`src/rtl/multicycle_control_pkg.sv`:
```
// Shared definitions for the multicycle MIPS-style controller: state encodings,
// opcode/funct constants, ALU operation codes and the control-word layout.
package multicycle_control_pkg;

    typedef enum logic [3:0] {
        S_FETCH    = 4'd0,
        S_DECODE   = 4'd1,
        S_MEM_ADDR = 4'd2,
        S_MEM_RD   = 4'd3,
        S_MEM_WB   = 4'd4,
        S_MEM_WR   = 4'd5,
        S_R_EX     = 4'd6,
        S_R_WB     = 4'd7,
        S_BRANCH   = 4'd8,
        S_JUMP     = 4'd9,
        S_ADDI_EX  = 4'd10,
        S_ADDI_WB  = 4'd11
    } state_t;

    localparam logic [5:0] OP_RTYPE = 6'h00;
    localparam logic [5:0] OP_LW    = 6'h23;
    localparam logic [5:0] OP_SW    = 6'h2B;
    localparam logic [5:0] OP_BEQ   = 6'h04;
    localparam logic [5:0] OP_BNE   = 6'h05;
    localparam logic [5:0] OP_J     = 6'h02;
    localparam logic [5:0] OP_ADDI  = 6'h08;

    localparam logic [5:0] FN_ADD = 6'h20;
    localparam logic [5:0] FN_SUB = 6'h22;
    localparam logic [5:0] FN_AND = 6'h24;
    localparam logic [5:0] FN_OR  = 6'h25;
    localparam logic [5:0] FN_NOR = 6'h27;
    localparam logic [5:0] FN_SLT = 6'h2A;

    localparam logic [3:0] ALU_AND = 4'd0;
    localparam logic [3:0] ALU_OR  = 4'd1;
    localparam logic [3:0] ALU_ADD = 4'd2;
    localparam logic [3:0] ALU_SUB = 4'd6;
    localparam logic [3:0] ALU_SLT = 4'd7;
    localparam logic [3:0] ALU_NOR = 4'd10;

    localparam logic [1:0] SRCB_REG   = 2'b00;
    localparam logic [1:0] SRCB_FOUR  = 2'b01;
    localparam logic [1:0] SRCB_IMM   = 2'b10;
    localparam logic [1:0] SRCB_IMMSH = 2'b11;

    localparam logic [1:0] PCSRC_ALU    = 2'b00;
    localparam logic [1:0] PCSRC_ALUOUT = 2'b01;
    localparam logic [1:0] PCSRC_JUMP   = 2'b10;

    typedef struct packed {
        logic       pc_en;
        logic       iord;
        logic       mem_read;
        logic       mem_write;
        logic       ir_write;
        logic       reg_write;
        logic       reg_dst;
        logic       mem_to_reg;
        logic       alu_src_a;
        logic [1:0] alu_src_b;
        logic [1:0] pc_source;
        logic [3:0] alu_control;
        logic       instr_done;
        logic       illegal;
    } ctrl_t;

    // True for every opcode DECODE knows how to dispatch.
    function automatic logic opcode_known(input logic [5:0] op);
        return (op == OP_RTYPE) || (op == OP_LW) || (op == OP_SW) ||
               (op == OP_BEQ) || (op == OP_BNE) || (op == OP_J) ||
               (op == OP_ADDI);
    endfunction

endpackage

```
`src/rtl/multicycle_control_alu_decoder.sv`:
```
// R-type funct field to ALU operation decoder; unknown functs fall back to AND
// and raise illegal_funct.
module alu_decoder
    import multicycle_control_pkg::*;
(
    input  logic [5:0] funct,
    output logic [3:0] alu_control,
    output logic       illegal_funct
);

    always_comb begin
        alu_control   = ALU_AND;
        illegal_funct = 1'b0;
        case (funct)
            FN_ADD:  alu_control = ALU_ADD;
            FN_SUB:  alu_control = ALU_SUB;
            FN_AND:  alu_control = ALU_AND;
            FN_OR:   alu_control = ALU_OR;
            FN_NOR:  alu_control = ALU_NOR;
            FN_SLT:  alu_control = ALU_SLT;
            default: illegal_funct = 1'b1;
        endcase
    end

endmodule

```
`src/rtl/multicycle_control.sv`:
```
// Multicycle controller FSM: sequences fetch/decode/execute/writeback and drives
// the datapath selects and strobes combinationally from the registered state.
module multicycle_control
    import multicycle_control_pkg::*;
(
    input  logic       clk,
    input  logic       reset,
    input  logic [5:0] opcode,
    input  logic [5:0] funct,
    input  logic       zero,
    input  logic       mem_ready,
    output logic       pc_en,
    output logic       iord,
    output logic       mem_read,
    output logic       mem_write,
    output logic       ir_write,
    output logic       reg_write,
    output logic       reg_dst,
    output logic       mem_to_reg,
    output logic       alu_src_a,
    output logic [1:0] alu_src_b,
    output logic [1:0] pc_source,
    output logic [3:0] alu_control,
    output logic       instr_done,
    output logic       illegal,
    output logic [3:0] state
);

    state_t     state_q;
    state_t     state_d;
    ctrl_t      ctrl;
    logic [3:0] r_alu_control;
    logic       illegal_funct;

    alu_decoder u_alu_decoder (
        .funct         (funct),
        .alu_control   (r_alu_control),
        .illegal_funct (illegal_funct)
    );

    always_ff @(posedge clk or posedge reset) begin
        if (reset) begin
            state_q <= S_FETCH;
        end else begin
            state_q <= state_d;
        end
    end

    // Unused encodings 12-15 land in the default arm and recover to FETCH.
    always_comb begin
        state_d = S_FETCH;
        case (state_q)
            S_FETCH:    state_d = mem_ready ? S_DECODE : S_FETCH;
            S_DECODE: begin
                case (opcode)
                    OP_RTYPE:      state_d = S_R_EX;
                    OP_LW, OP_SW:  state_d = S_MEM_ADDR;
                    OP_BEQ, OP_BNE: state_d = S_BRANCH;
                    OP_J:          state_d = S_JUMP;
                    OP_ADDI:       state_d = S_ADDI_EX;
                    default:       state_d = S_FETCH;
                endcase
            end
            S_MEM_ADDR: state_d = (opcode == OP_LW) ? S_MEM_RD : S_MEM_WR;
            S_MEM_RD:   state_d = mem_ready ? S_MEM_WB : S_MEM_RD;
            S_MEM_WB:   state_d = S_FETCH;
            S_MEM_WR:   state_d = mem_ready ? S_FETCH : S_MEM_WR;
            S_R_EX:     state_d = illegal_funct ? S_FETCH : S_R_WB;
            S_R_WB:     state_d = S_FETCH;
            S_BRANCH:   state_d = S_FETCH;
            S_JUMP:     state_d = S_FETCH;
            S_ADDI_EX:  state_d = S_ADDI_WB;
            S_ADDI_WB:  state_d = S_FETCH;
            default:    state_d = S_FETCH;
        endcase
    end

    always_comb begin
        ctrl = '0;
        case (state_q)
            S_FETCH: begin
                ctrl.mem_read    = 1'b1;
                ctrl.alu_src_b   = SRCB_FOUR;
                ctrl.alu_control = ALU_ADD;
                ctrl.pc_source   = PCSRC_ALU;
                ctrl.ir_write    = mem_ready;
                ctrl.pc_en       = mem_ready;
            end
            S_DECODE: begin
                ctrl.alu_src_b   = SRCB_IMMSH;
                ctrl.alu_control = ALU_ADD;
                ctrl.illegal     = ~opcode_known(opcode);
            end
            S_MEM_ADDR: begin
                ctrl.alu_src_a   = 1'b1;
                ctrl.alu_src_b   = SRCB_IMM;
                ctrl.alu_control = ALU_ADD;
            end
            S_MEM_RD: begin
                ctrl.iord     = 1'b1;
                ctrl.mem_read = 1'b1;
            end
            S_MEM_WB: begin
                ctrl.reg_write  = 1'b1;
                ctrl.mem_to_reg = 1'b1;
                ctrl.instr_done = 1'b1;
            end
            S_MEM_WR: begin
                ctrl.iord       = 1'b1;
                ctrl.mem_write  = 1'b1;
                ctrl.instr_done = mem_ready;
            end
            S_R_EX: begin
                ctrl.alu_src_a   = 1'b1;
                ctrl.alu_src_b   = SRCB_REG;
                ctrl.alu_control = r_alu_control;
                ctrl.illegal     = illegal_funct;
            end
            S_R_WB: begin
                ctrl.reg_write  = 1'b1;
                ctrl.reg_dst    = 1'b1;
                ctrl.instr_done = 1'b1;
            end
            S_BRANCH: begin
                ctrl.alu_src_a   = 1'b1;
                ctrl.alu_src_b   = SRCB_REG;
                ctrl.alu_control = ALU_SUB;
                ctrl.pc_source   = PCSRC_ALUOUT;
                ctrl.pc_en       = (opcode == OP_BNE) ? ~zero : zero;
                ctrl.instr_done  = 1'b1;
            end
            S_JUMP: begin
                ctrl.pc_source  = PCSRC_JUMP;
                ctrl.pc_en      = 1'b1;
                ctrl.instr_done = 1'b1;
            end
            S_ADDI_EX: begin
                ctrl.alu_src_a   = 1'b1;
                ctrl.alu_src_b   = SRCB_IMM;
                ctrl.alu_control = ALU_ADD;
            end
            S_ADDI_WB: begin
                ctrl.reg_write  = 1'b1;
                ctrl.instr_done = 1'b1;
            end
            default: ctrl = '0;
        endcase
    end

    // Reset suppresses every strobe asynchronously; selects keep FETCH values.
    assign pc_en       = ctrl.pc_en      & ~reset;
    assign ir_write    = ctrl.ir_write   & ~reset;
    assign mem_write   = ctrl.mem_write  & ~reset;
    assign reg_write   = ctrl.reg_write  & ~reset;
    assign instr_done  = ctrl.instr_done & ~reset;
    assign illegal     = ctrl.illegal    & ~reset;
    assign iord        = ctrl.iord;
    assign mem_read    = ctrl.mem_read;
    assign reg_dst     = ctrl.reg_dst;
    assign mem_to_reg  = ctrl.mem_to_reg;
    assign alu_src_a   = ctrl.alu_src_a;
    assign alu_src_b   = ctrl.alu_src_b;
    assign pc_source   = ctrl.pc_source;
    assign alu_control = ctrl.alu_control;
    assign state       = state_q;

endmodule

```
`config.mk`:
```
export PLATFORM = ihp-sg13g2
export DESIGN_NAME = multicycle_control
export DESIGN_NICKNAME = d
export VERILOG_FILES = /design/src/rtl/multicycle_control_pkg.sv /design/src/rtl/multicycle_control_alu_decoder.sv /design/src/rtl/multicycle_control.sv
export SDC_FILE = /design/constraint.sdc
export NUM_CORES = 1
export LEC_CHECK = 0
export BUFFER_PORTS_ARGS = -buffer_cell sg13g2_buf_1
export CAP_MARGIN = 20
export CORE_AREA = 20 20 83 86
export DETAILED_ROUTE_END_ITERATION = 16
export DIE_AREA = 0 0 103 106
export GPL_ROUTABILITY_DRIVEN = 0
export GPL_TIMING_DRIVEN = 0
export SYNTH_ARGS = -nofsm -noshare
export SYNTH_HDL_FRONTEND = slang
export SYNTH_SLANG_ARGS = --single-unit
export TNS_END_PERCENT = 50
```
`constraint.sdc`:
```
create_clock -name clk -period 0.85 [get_ports clk]
set_clock_uncertainty 0.05 [all_clocks]
set_input_delay 0.17 -clock clk [delete_from_list [all_inputs] [get_ports clk]]
set_output_delay 0.17 -clock clk [all_outputs]
set_load 0.05 [all_outputs]
```
After elaboration in Yosys (flattened, before gate mapping)
Index checks and enable logic that the tools add are counted.
{"block": "word_totals", "register_bits": 4, "latchBits": 0, "ramBits": 0, "mem_bits_ro": 0, "in_bits": 16, "output_inout_bits": 23, "wordCells": 75, "n_memories": 0}
{"block": "op_classes", "n_addsub": 0, "multipliers": 0, "div": 0, "magnitude_cmp": 0, "eq_ne": 23, "shifts": 0, "mux": 24, "n_bitwise": 9, "reduce_logical": 18}
{"operator": "== test 6 bit, second input constant", "n": 8}
{"operator": "case mux 4 bit (5 select lines)", "n": 2}
{"operator": "case mux 4 bit (7 select lines)", "n": 1}
{"operator": "== test 4 x 3 -> 1 bit, second input constant", "n": 4}
{"operator": "== test 4 bit, second input constant", "n": 4}
{"operator": "== test 6 x 3 -> 1 bit, second input constant", "n": 2}
{"operator": "2-to-1 mux 3 bit", "n": 4}
{"operator": "case mux 4 bit (3 select lines)", "n": 1}
{"operator": "2-to-1 mux 1 bit", "n": 11}
{"operator": "OR reduction 2 bit", "n": 5}
{"operator": "== test 4 x 2 -> 1 bit, second input constant", "n": 2}
{"operator": "OR reduction 4 bit", "n": 2}
{"operator": "bitwise AND 1 bit", "n": 6}
{"operator": "== test 6 x 2 -> 1 bit, second input constant", "n": 1}
{"operator": "== test 6 x 4 -> 1 bit, second input constant", "n": 1}
{"operator": "logical NOT 6 bit", "n": 1}
{"operator": "logical OR 1 bit", "n": 6}
{"operator": "case mux 2 bit (3 select lines)", "n": 1}
{"operator": "OR reduction 6 bit", "n": 1}
{"operator": "OR reduction 5 bit", "n": 1}
{"operator": "== test 4 x 1 -> 1 bit, second input constant", "n": 1}
{"operator": "logical NOT 4 bit", "n": 1}
{"operator": "case mux 1 bit (2 select lines)", "n": 2}
{"operator": "case mux 2 bit (2 select lines)", "n": 1}
{"operator": "other kinds (3)", "n": 5}

Depth between registers and ports, before layout
Gate-level depths: netlist of run 1.
{"block": "logic_depth", "ltp_word": 10, "ltp_mapped": 5, "ltp_nobuf": 4}

Hierarchy
Synthesis of run 1 repeated with hierarchy kept, for this count alone.
{"block": "unflattened", "hier_cells": 114, "area_unflattened_um2": 1211.9}
{"module": "multicycle_control", "n_inst": 1, "cells_each": 96, "area_each_um2": 1045.0, "seq_area_each_um2": 196.0}
{"module": "alu_decoder", "n_inst": 1, "cells_each": 18, "area_each_um2": 166.9, "seq_area_each_um2": 0.0}

Least setup slack after synthesis of run 1
Ideal clock, no wire load.
{"block": "synth_path", "path_type": "flip-flop to output port", "startpoint": "register state_q[1] (netlist: state[1])", "endpoint": "output port pc_en", "t_arrival_ps": 1542, "required_ps": 630, "setup_slack_ps": -912, "stages_incl_launch_ff": 5, "path_buffers": 1, "path_cell_list": "dfrbpq_1 > buf_16 > nor3_2 > nand3_1 > a221oi_1"}
{"block": "synth_via", "elab_chain_len": 3, "word_cells_on_any_way": 5, "cone_classes": "eq/ne: 2; mux: 1; bitwise: 1; reduce/logical: 1"}
{"element": "start: declaration", "line": "multicycle_control.sv:29", "rtl": "state_t state_q;"}
{"element": "start signal: assignment", "line": "multicycle_control.sv:45", "rtl": "state_q <= state_d;"}
{"element": "== test 4 bit / logical NOT 4 bit (equally long branches)", "line": "multicycle_control.sv:80", "rtl": "case (state_q)"}
{"element": "case mux 1 bit (3 select lines) *", "line": "multicycle_control.sv:80"}
{"element": "bitwise AND 1 bit *", "line": "multicycle_control.sv:151", "rtl": "assign pc_en = ctrl.pc_en & ~reset;"}
{"element": "end: declaration", "line": "multicycle_control.sv:12", "rtl": "output logic pc_en,"}
Every way passes the cells marked *; elsewhere a longest branch is shown, timed or not.

Final worst setup path of run 1
{"block": "layout_path", "startpoint": "register state_q[1] (netlist: state[1])", "endpoint": "output port instr_done"}
{"block": "layout_via", "elab_chain_len": 4, "word_cells_on_any_way": 9, "cone_classes": "eq/ne: 6; mux: 1; bitwise: 1; reduce/logical: 1"}
{"element": "== test 4 bit / == test 4 x 3 -> 1 bit (equally long branches)", "line": "multicycle_control.sv:80"}
{"element": "OR reduction 5 bit (no source line)"}
{"element": "case mux 1 bit (2 select lines) *", "line": "multicycle_control.sv:80"}
{"element": "bitwise AND 1 bit *", "line": "multicycle_control.sv:155", "rtl": "assign instr_done = ctrl.instr_done & ~reset;"}
{"element": "end: declaration", "line": "multicycle_control.sv:24", "rtl": "output logic instr_done,"}
Marked as above.

==> results.py, run 1 <==
metrics = {
    "drt": {
        "ant_nets": 0,
        "wl_metal2_mm": 2.49,
        "routed_wl_mm": 4.36,
        "dr_wl_metal3_mm": 1.81,
        "wl_per_cell_um": 25.3,
        "drt_drc_violations_left": 0,
        "first_pass_iters": 4,
        "vias_per_cell": 5.77,
        "drtIter0Drc": 71,
        "dr_total_vias": 992,
        "wl_metal4_um": 60,
    },
    "yosys": {
        "post_synth_inst_count": 106,
        "syn-cell-area_um2": 1300,
        "synth_seq_area_share": 0.151,
        "syn-num-nets": 122,
        "ys_warn_count": 1,
        "synth.distinct_cells": 32,
        "synth-seq-cells": 4,
        "syn_area_per_cell_um2": 12.2,
    },
    "timing": {
        "fin_setup_tns_ps": -6590,
        "fin_crit_sh": 1.51,
        "finalMaxSlewViolations": 0,
        "finalHoldViolCount": 0,
        "holdWs_ps": 253,
        "max_slew.worst_pin.slew_ps": 264,
        "layout_setup_ws_ps": -436,
        "finalSetupViolCount": 23,
        "rsz0062_at_grt": "yes",
        "finalCriticalPeriod_ps": 1290,
        "fmax_mhz": 778,
        "drv_fanout": 0,
        "maxSlewHeadroom": 0.895,
    },
    "cts": {
        "htreeDepth": 1,
        "cts.sinks": 4,
        "cts_hold_buf": 0,
        "cts_tree": "built",
        "cts_buffers": 3,
        "clk_latency_ps": 140,
        "clk_pin_slew_ps": 30,
        "cts_root_buffer": "buf_2",
        "cts.path.max_buffers": 2,
    },
    "critical_path": {
        "cp.arrival_ps": 1070,
        "reg2reg_depth": 8,
        "cp_max_fo": 4,
        "ff2ff_setup_slack_ps": -150,
        "critPathRequiredTime_ps": 630,
        "endpoint": "instr_done",
        "crit_start": "state[1]$_DFF_PP0_",
        "setup.worst_path.class": "flop to output pin",
        "end_kind": "output pin",
        "rr_endpoint": "state[1]$_DFF_PP0_",
        "reg2reg_from": "state[0]$_DFF_PP0_",
        "critPathLaunchType": "flop",
    },
    "cells_and_area": {
        "nNetsFinal": 190,
        "n_antenna_cell": 0,
        "mostFrequentLayoutCell": "buf_1",
        "final_cell_mix": "30 x buf_1, 17 x buf_8, 10 x buf_2",
        "utilization": 0.622,
        "drive_gt1_frac": 0.401,
        "areaGrowthSynthToFinish_pct": 80.8,
        "largest_register_ffs": 4,
    },
    "pwr": {
        "leakagePower_nw": 110,
        "pwr_density_cell_nw_per_um2": 404,
        "irDropWorstVdd_uv": 2380,
    },
    "grt": {
        "antenna_found_initial": 0,
        "grt_remaining_overflow": 0,
        "grt_max_degree": 9,
        "first_global_vias": 1008,
        "grt_usage": 0.0548,
        "grt_pass1_wl_mm": 6.62,
    },
    "run": {
        "timing.max_cap.violations": 0,
    },
    "min_path": {
        "hold_path.class": "primary input to flop",
    },
    "placement": {
        "io_buffers": 38,
        "dp_hpwl_mm": 3.11,
    },
    "outcome": {
        "outcome": "finished with violations",
        "violations": "negative setup slack",
    },
    "floorplan": {
        "die_h_um": 106,
        "die_w_um": 103,
        "ioPinCount": 39,
        "rows": 16,
        "tap_cells": 0,
        "die_area_um2": 10900,
        "core_um2": 3770,
        "initial_core_util": 0.344,
    },
}
kinds of logic after synthesis:
logic type	Yosys count	share of synthesized area
AO/OA/AOI/OAI	20	0.158
XOR/XNOR	3	0.0336
AND/OR/NAND/NOR	68	0.519
flip-flops	4	0.151
buffers and inverters	10	0.124
multiplexers	1	0.0140
synthesized netlist by cell type:
| master | n | area (um^2) |
|---|---|---|
| nor2_1 | 11 | 79.8 |
| nor3_1 | 8 | 72.6 |
| nand2b_1 | 7 | 63.5 |
| nor2b_1 | 7 | 63.5 |
| o21ai_1 | 7 | 63.5 |
| a21oi_1 | 6 | 54.4 |
| inv_1 | 6 | 32.7 |
| nor4_1 | 6 | 65.3 |
| or2_1 | 5 | 45.4 |
| a21o_1 | 4 | 50.8 |
| dfrbpq_1 | 4 | 196 |
| nand4_1 | 4 | 43.5 |
| nand2_1 | 3 | 21.8 |
| nand3_1 | 3 | 27.2 |
| or4_1 | 3 | 43.5 |
| a22oi_1 | 2 | 21.7 |
| and2_1 | 2 | 18.1 |
| buf_16 | 2 | 90.7 |
| nand2b_2 | 2 | 29.0 |
| xor2_1 | 2 | 29.0 |
| a221oi_1 | 1 | 14.5 |
| and3_1 | 1 | 12.7 |
| and4_1 | 1 | 14.5 |
| buf_4 | 1 | 14.5 |
| buf_8 | 1 | 23.6 |
| mux2_1 | 1 | 18.1 |
| nand2_2 | 1 | 10.9 |
| nand3b_1 | 1 | 12.7 |
| nor2_2 | 1 | 10.9 |
| nor3_2 | 1 | 16.3 |
| nor4_2 | 1 | 21.8 |
| xnor2_1 | 1 | 14.5 |
power by group:
part	switching, W	total, W	internal, W
Sequential	0.00000777	0.000282	0.000274
Clock	0.0000469	0.000116	0.0000688
Combinational	0.000284	0.000551	0.000267
Total	0.000339	0.000948	0.000609
repair_timing:
action / 4_1_cts / 5_1_grt
endpoints found under the hold margin: 0 / 0
setup buffers: 16 / 7
gates cloned: 0 / 0
setup endpoints to repair: 23 / 25
resized for setup: 72 / 22
pin swaps: 10 / 8
per-stage QoR:
step	worst slack [ps]	power, W	cells	area (um^2)
after floorplan	-816	0.000549	106	1350
after global placement	-427	0.000641	144	1620
after detailed placement	-507	0.000652	148	1650
after CTS	-429	0.000900	167	2190
after global routing	-491	0.00100	172	2350
final	-436	0.000948	172	2350
layer usage:
metal | up-vias | share of wire | GRT usage
Metal1 | 519 | - | -
Metal5 | - | 0 | 0
Metal4 | 0 | 0.014 | 0
Metal3 | 14 | 0.41 | 0.0777
Metal2 | 459 | 0.57 | 0.153
layout make-up:
| cell class | instances | area [um^2] |
|---|---|---|
| buffer | 4 | 138 |
| sequential | 4 | 203 |
| inverter | 6 | 32.7 |
| timing repair buffer | 63 | 887 |
| clock buffer | 3 | 27.2 |
| fill | 228 | 1430 |
| multi-input combinational | 92 | 1060 |
critical path, cell delays in order (launching register included):
cell and delay [ps]:
dfrbpq_2 220, buf_1 120, nand2b_2 120, o21ai_1 60, and2_1 90, nor4_2 180
buf_8 140
worst min path at each step:
stage                              end  slack, ps               start  cells past startpoint
global route        state[3]$_DFF_PP0_        260           opcode[4]                      3
finish              state[3]$_DFF_PP0_        250           opcode[4]                      3
detailed placement  state[3]$_DFF_PP0_        390           opcode[4]                      3
global placement    state[3]$_DFF_PP0_        370  state[3]$_DFF_PP0_                      2
CTS                 state[3]$_DFF_PP0_        250           opcode[4]                      3
floorplan           state[3]$_DFF_PP0_        250           opcode[5]                      2
Note: power is estimated with default switching activity, not from simulation.
==> run 2: changes to the inputs <==
ABC_AREA = 1   (was default)
HOLD_SLACK_MARGIN = 0.02   (was default)
==> run 2 against run 1 <==
- the run still ends with negative setup slack unresolved
- wire length down 8.9%
- critical endpoint unchanged
- critical path depth grew 2
- flip-flop and latch count is the same
- largest cell class unchanged
- register-to-register slack lost 30 ps
- sequential power is essentially flat
- die area did not move
- setup slack better by 50 ps
- fmax is 4.0% higher
- utilization down 9.2 points
- non-clock buffer count decreased by 6
- area after synthesis is 13% lower
- critical path type unchanged
==> results.py, run 2 <==
metrics = {
    "outcome": {
        "outcome": "finished with violations",
        "violations": "negative setup slack",
    },
    "timing": {
        "fin_crit_sh": 1.45,
        "fmax_mhz": 809,
        "finalCriticalPeriod_ps": 1240,
        "maxSlewHeadroom": 0.891,
        "finalSetupViolCount": 24,
        "max_slew.worst_pin.slew_ps": 273,
        "holdWs_ps": 258,
        "drv_fanout": 0,
        "layout_setup_ws_ps": -386,
        "finalMaxSlewViolations": 0,
        "rsz0062_at_grt": "yes",
        "finalHoldViolCount": 0,
    },
    "floorplan": {
        "die_area_um2": 10900,
        "die_w_um": 103,
        "core_um2": 3770,
        "tap_cells": 0,
        "die_h_um": 106,
        "rows": 16,
        "ioPinCount": 39,
        "initial_core_util": 0.299,
    },
    "drt": {
        "ant_nets": 0,
        "drtIter0Drc": 81,
        "dr_total_vias": 1022,
        "vias_per_cell": 5.52,
        "wl_per_cell_um": 21.5,
        "routed_wl_mm": 3.97,
        "drt_drc_violations_left": 0,
        "first_pass_iters": 4,
    },
    "grt": {
        "grt_usage": 0.0481,
        "grt_pass1_wl_mm": 5.80,
        "grt_remaining_overflow": 0,
        "first_global_vias": 930,
        "grt_max_degree": 8,
        "antenna_found_initial": 0,
    },
    "yosys": {
        "synth_area_leaders": "dfrbpq_1 17%, nor2_1 16%, nand2_1 14%",
        "synth_top_cell_area_share": 0.174,
        "post_synth_inst_count": 121,
        "synth.distinct_cells": 17,
        "syn-num-nets": 137,
        "syn_area_per_cell_um2": 9.33,
        "synthFlopType": "dfrbpq_1",
        "synth_seq_area_share": 0.174,
        "synth_top_cell_by_area": "dfrbpq_1",
        "ys_warn_count": 1,
        "synth-seq-cells": 4,
        "synth_common_cells": "25 x nor2_1, 21 x nand2_1, 20 x inv_1",
        "synth.most_common_cell": "nor2_1",
        "syn-cell-area_um2": 1130,
    },
    "run": {
        "timing.max_cap.violations": 0,
    },
    "cells_and_area": {
        "finalInstanceArea_um2": 2000,
        "num-fill-cells": 236,
        "nNetsFinal": 203,
        "largest_register_ffs": 4,
        "mostFrequentLayoutCell": "buf_1",
        "areaGrowthSynthToFinish_pct": 77.2,
        "drive_gt1_frac": 0.395,
        "final_cell_mix": "31 x buf_1, 18 x inv_1, 15 x buf_2, 15 x buf_8",
        "n_antenna_cell": 0,
        "utilization": 0.530,
    },
    "placement": {
        "placed_area_um2": 1450,
        "io_buffers": 38,
        "dp_hpwl_mm": 2.84,
    },
    "critical_path": {
        "setup.worst_path.class": "flop to output pin",
        "end_kind": "output pin",
        "critPathLaunchType": "flop",
        "critPathRequiredTime_ps": 630,
        "cp.arrival_ps": 1020,
        "cp_max_fo": 4,
    },
    "cts": {
        "cts_buffers": 3,
        "cts.path.max_buffers": 2,
        "clk_latency_ps": 140,
        "cts_root_buffer": "buf_2",
        "htreeDepth": 1,
        "clk_pin_slew_ps": 30,
        "cts_hold_buf": 0,
        "cts.sinks": 4,
        "cts_tree": "built",
    },
    "pwr": {
        "pwr_density_cell_nw_per_um2": 414,
        "power.total_w": 0.000829,
        "leakagePower_nw": 126,
        "irDropWorstVdd_uv": 3180,
    },
    "min_path": {
        "hold_path.class": "primary input to flop",
    },
}
run 2: logic make-up (layout without fill, tap and decap cells):
family | Yosys count | count (layout) | synth area share
and+or+nand+nor | 82 | 82 | 0.614
buffers and inverters | 23 | 87 | 0.116
AOI/OAI and AO/OA | 12 | 12 | 0.0965
DFF | 4 | 4 | 0.174
run 2: final cells by class:
| cell class | instances | area, um^2 | area share |
|---|---|---|---|
| clock buffer | 3 | 27.2 | 0.0136 |
| sequential | 4 | 203 | 0.102 |
| timing repair buffer | 61 | 731 | 0.366 |
| inverter | 23 | 138 | 0.0690 |
| multi-input combinational | 94 | 900 | 0.450 |
run 2: per-layer routing:
layer	share of wire	wire, um	vias up	GRT usage
Metal1	-	-	518	-
Metal2	0.60	2370	472	0.144
Metal3	0.37	1460	32	0.0609
Metal4	0.034	135	0	0
Metal5	0	0	-	0
run 2: path summary, 6_finish.rpt:
kind,start,end,slack (ps),depth (start not counted)
setup / recovery,state[2]$_DFF_PP0_,instr_done,-390,8
hold / removal,opcode[3],state[2]$_DFF_PP0_,260,4
setup reg to reg,state[1]$_DFF_PP0_,state[2]$_DFF_PP0_,-180,8
hold reg to reg,state[3]$_DFF_PP0_,state[3]$_DFF_PP0_,320,2
max in group asynchronous,reset,state[2]$_DFF_PP0_,330,2
min in group asynchronous,reset,state[0]$_DFF_PP0_,400,2
run 2: repair_timing:
item / in CTS / in global routing
resized for setup: 64 / 16
endpoints found under the hold margin: 0 / 0
cloned: 0 / 0
pin swaps: 15 / 6
setup endpoints to repair: 23 / 24
setup buffers: 20 / 7
run 2: stage by stage:
step / worst slack [ps] / instances / setup TNS (ps)
floorplan: -559 / 121 / -6860
global placement: -400 / 159 / -4430
detailed placement: -405 / 159 / -4740
CTS: -394 / 182 / -6050
global route: -467 / 185 / -7760
finish: -386 / 185 / -6090
run 2: report_power, final:
group          total (W)  switching [W]  internal (W)
clock           0.000116      0.0000469     0.0000688
combinational   0.000428       0.000252      0.000176
sequential      0.000285      0.0000112      0.000274
total           0.000829       0.000310      0.000519
run 2: worst max-delay path: stages (launching register included):
cell and delay (ps):
dfrbpq_2 210, buf_1 110, nor2_2 90, nand2_2 90, buf_1 90, o21ai_1 60
nor2_2 70, nor2_2 70, buf_8 100
==> run 3: changes to the inputs <==
GPL_TIMING_DRIVEN = default   (was 0)
MAX_ROUTING_LAYER = Metal4   (was default)
==> run 3 against run 2 <==
- the flow still finishes with violations (negative setup slack)
- power increased by 6.1%
- register-to-register slack about the same
- worst hold slack improved by 62 ps
- critical path depth unchanged
- global-route usage increased by 3.0 points
- first-iteration DRC count decreased by 38%
- via count increased by 8.7%
- sequential share of layout area decreased by 1.6 points
- fmax increased by 0.77%
- final area increased by 19%
- combinational power increased by 13%
- largest cell class is now non-clock buffers
==> results.py, run 3 (synthesized netlist as in run 2, its figures left out) <==
metrics = {
    "critical_path": {
        "crit_top_cell": "nor2_2",
        "worst_path_max_delay_cell": "dfrbpq_2",
        "cp.arrival_ps": 1010,
        "reg2reg_from": "state[2]$_DFF_PP0_",
        "critPathLaunchType": "flop",
        "setup.worst_path.class": "flop to output pin",
        "cp_top_family": "simple AND/OR/NAND/NOR gates",
        "crit_cells": 8,
        "cp_max_fo": 4,
        "endpoint": "instr_done",
        "reg2reg_depth": 11,
        "critical-path-max-stage-delay_ps": 200,
        "ff2ff_setup_slack_ps": -190,
        "crit_chain": "buf_2 > nor2_2 > buf_1 > o21ai_1 > nand2b_1 > nor2_1 > nor2_2 > buf_8",
        "crit_start": "state[2]$_DFF_PP0_",
        "critical_path_buf_inv_count": 3,
        "critPathRequiredTime_ps": 630,
        "rr_endpoint": "state[2]$_DFF_PP0_",
        "end_kind": "output pin",
    },
    "cells_and_area": {
        "nNetsFinal": 241,
        "final_cell_mix": "65 x buf_1, 22 x buf_8, 17 x inv_1",
        "drive_gt1_frac": 0.350,
        "finalNonFillerCells": 223,
        "n_antenna_cell": 0,
        "areaGrowthSynthToFinish_pct": 111,
        "mostFrequentLayoutCell": "buf_1",
        "largest_register_ffs": 4,
        "num-fill-cells": 230,
    },
    "cts": {
        "htreeDepth": 1,
        "cts_hold_buf": 0,
        "cts_buffers": 3,
        "cts_root_buffer": "buf_2",
        "cts.path.max_buffers": 2,
        "clk_pin_slew_ps": 30,
        "cts_tree": "built",
        "clk_latency_ps": 130,
        "cts.sinks": 4,
    },
    "drt": {
        "vias_per_cell": 4.98,
        "ant_nets": 0,
        "wl_per_cell_um": 18.7,
        "drt_drc_violations_left": 0,
        "drtIter0Drc": 50,
        "first_pass_iters": 4,
        "routed_wl_mm": 4.18,
        "dr_total_vias": 1111,
    },
    "outcome": {
        "outcome": "finished with violations",
        "violations": "negative setup slack",
    },
    "pwr": {
        "pwr_density_cell_nw_per_um2": 368,
        "leakagePower_nw": 106,
        "irDropWorstVdd_uv": 3580,
    },
    "placement": {
        "dp_slack_ps": -268,
        "dp_hpwl_mm": 3.60,
        "io_buffers": 38,
        "dp_cells": 211,
    },
    "run": {
        "timing.max_cap.violations": 0,
    },
    "floorplan": {
        "die_w_um": 103,
        "ioPinCount": 39,
        "initial_core_util": 0.299,
        "die_area_um2": 10900,
        "rows": 16,
        "die_h_um": 106,
        "tap_cells": 0,
        "core_um2": 3770,
    },
    "timing": {
        "maxSlewHeadroom": 0.912,
        "fin_crit_sh": 1.44,
        "finalHoldViolCount": 0,
        "rsz0062_at_grt": "yes",
        "finalMaxSlewViolations": 0,
        "finalCriticalPeriod_ps": 1230,
        "fmax_mhz": 815,
        "layout_setup_ws_ps": -377,
        "max_slew.worst_pin.slew_ps": 220,
        "drv_fanout": 0,
        "finalSetupViolCount": 23,
    },
    "grt": {
        "grt_pass1_wl_mm": 6.65,
        "first_global_vias": 1039,
        "grt_max_degree": 7,
        "antenna_found_initial": 0,
        "grt_usage": 0.0782,
        "grt_remaining_overflow": 0,
    },
    "min_path": {
        "hold_path.class": "primary input to flop",
    },
}
[run 3: cell count changes in the layout (fill, tap and decap cells not counted)]
cell / before / now
inv_4: 1 / 2
buf_1: 31 / 65
nand2b_1: 1 / 2
nor3_2: 4 / 5
nor3_1: 7 / 6
buf_2: 15 / 13
buf_4: 3 / 2
nand2b_2: 1 / 0
inv_1: 18 / 17
buf_8: 15 / 22
[run 3: report_power, final]
group	switching (W)	total (W)	internal (W)
clock	0.0000421	0.000111	0.0000686
combinational	0.000266	0.000482	0.000216
sequential	0.0000129	0.000287	0.000274
[run 3: what timing repair did]
| action | in CTS | in global routing |
|---|---|---|
| pin swaps | 13 | 12 |
| endpoints found under the setup margin | 26 | 25 |
| endpoints found under the hold margin | 0 | 0 |
| setup buffers | 6 | 3 |
| resized for setup | 25 | 13 |
[run 3: final cells by class]
type	count	area (um^2)	share of cell area
multi-input combinational	94	902	0.378
clock buffer	3	27.2	0.0114
inverter	23	143	0.0601
sequential	4	203	0.0852
timing repair buffer	99	1110	0.465
[run 3: worst min-delay path by stage]
| stage | from | endpoint | slack, ps | cells after the start |
|---|---|---|---|---|
| 2_1_floorplan | opcode[3] | state[2]$_DFF_PP0_ | 280 | 3 |
| 3_3_place_gp | state[3]$_DFF_PP0_ | state[3]$_DFF_PP0_ | 380 | 3 |
| 3_5_place_dp | state[3]$_DFF_PP0_ | state[3]$_DFF_PP0_ | 400 | 3 |
| 4_1_cts | opcode[3] | state[2]$_DFF_PP0_ | 310 | 5 |
| 5_1_grt | opcode[3] | state[2]$_DFF_PP0_ | 350 | 5 |
| 6_report | opcode[3] | state[2]$_DFF_PP0_ | 320 | 5 |
[run 3: tightest hold or removal path: stages]
cell	delay [ps]
buf_1	70
buf_1	70
nor3_1	40
nor2_1	70
nand2_1	50
[run 3: metrics by stage]
| stage | instance area, um^2 | TNS, ps | util | hold slack, ps | total power [W] |
|---|---|---|---|---|---|
| after CTS | 2310 | -5640 | 0.611 | 315 | 0.000860 |
| after floorplan | 1170 | -6860 | - | 278 | 0.000492 |
| final | 2390 | -5830 | 0.632 | 320 | 0.000879 |
| after global placement | 2140 | -3090 | 0.567 | 384 | 0.000711 |
| after global routing | 2390 | -7480 | 0.632 | 351 | 0.000934 |
| after detailed placement | 2140 | -3700 | 0.567 | 399 | 0.000724 |
[run 3: routing by layer]
layer,routed length (um),GRT usage,vias to the layer above
Metal4,294,0,0
Metal3,1420,0.0576,46
Metal1,-,-,591
Metal2,2460,0.185,474
Metal5,0,-,-
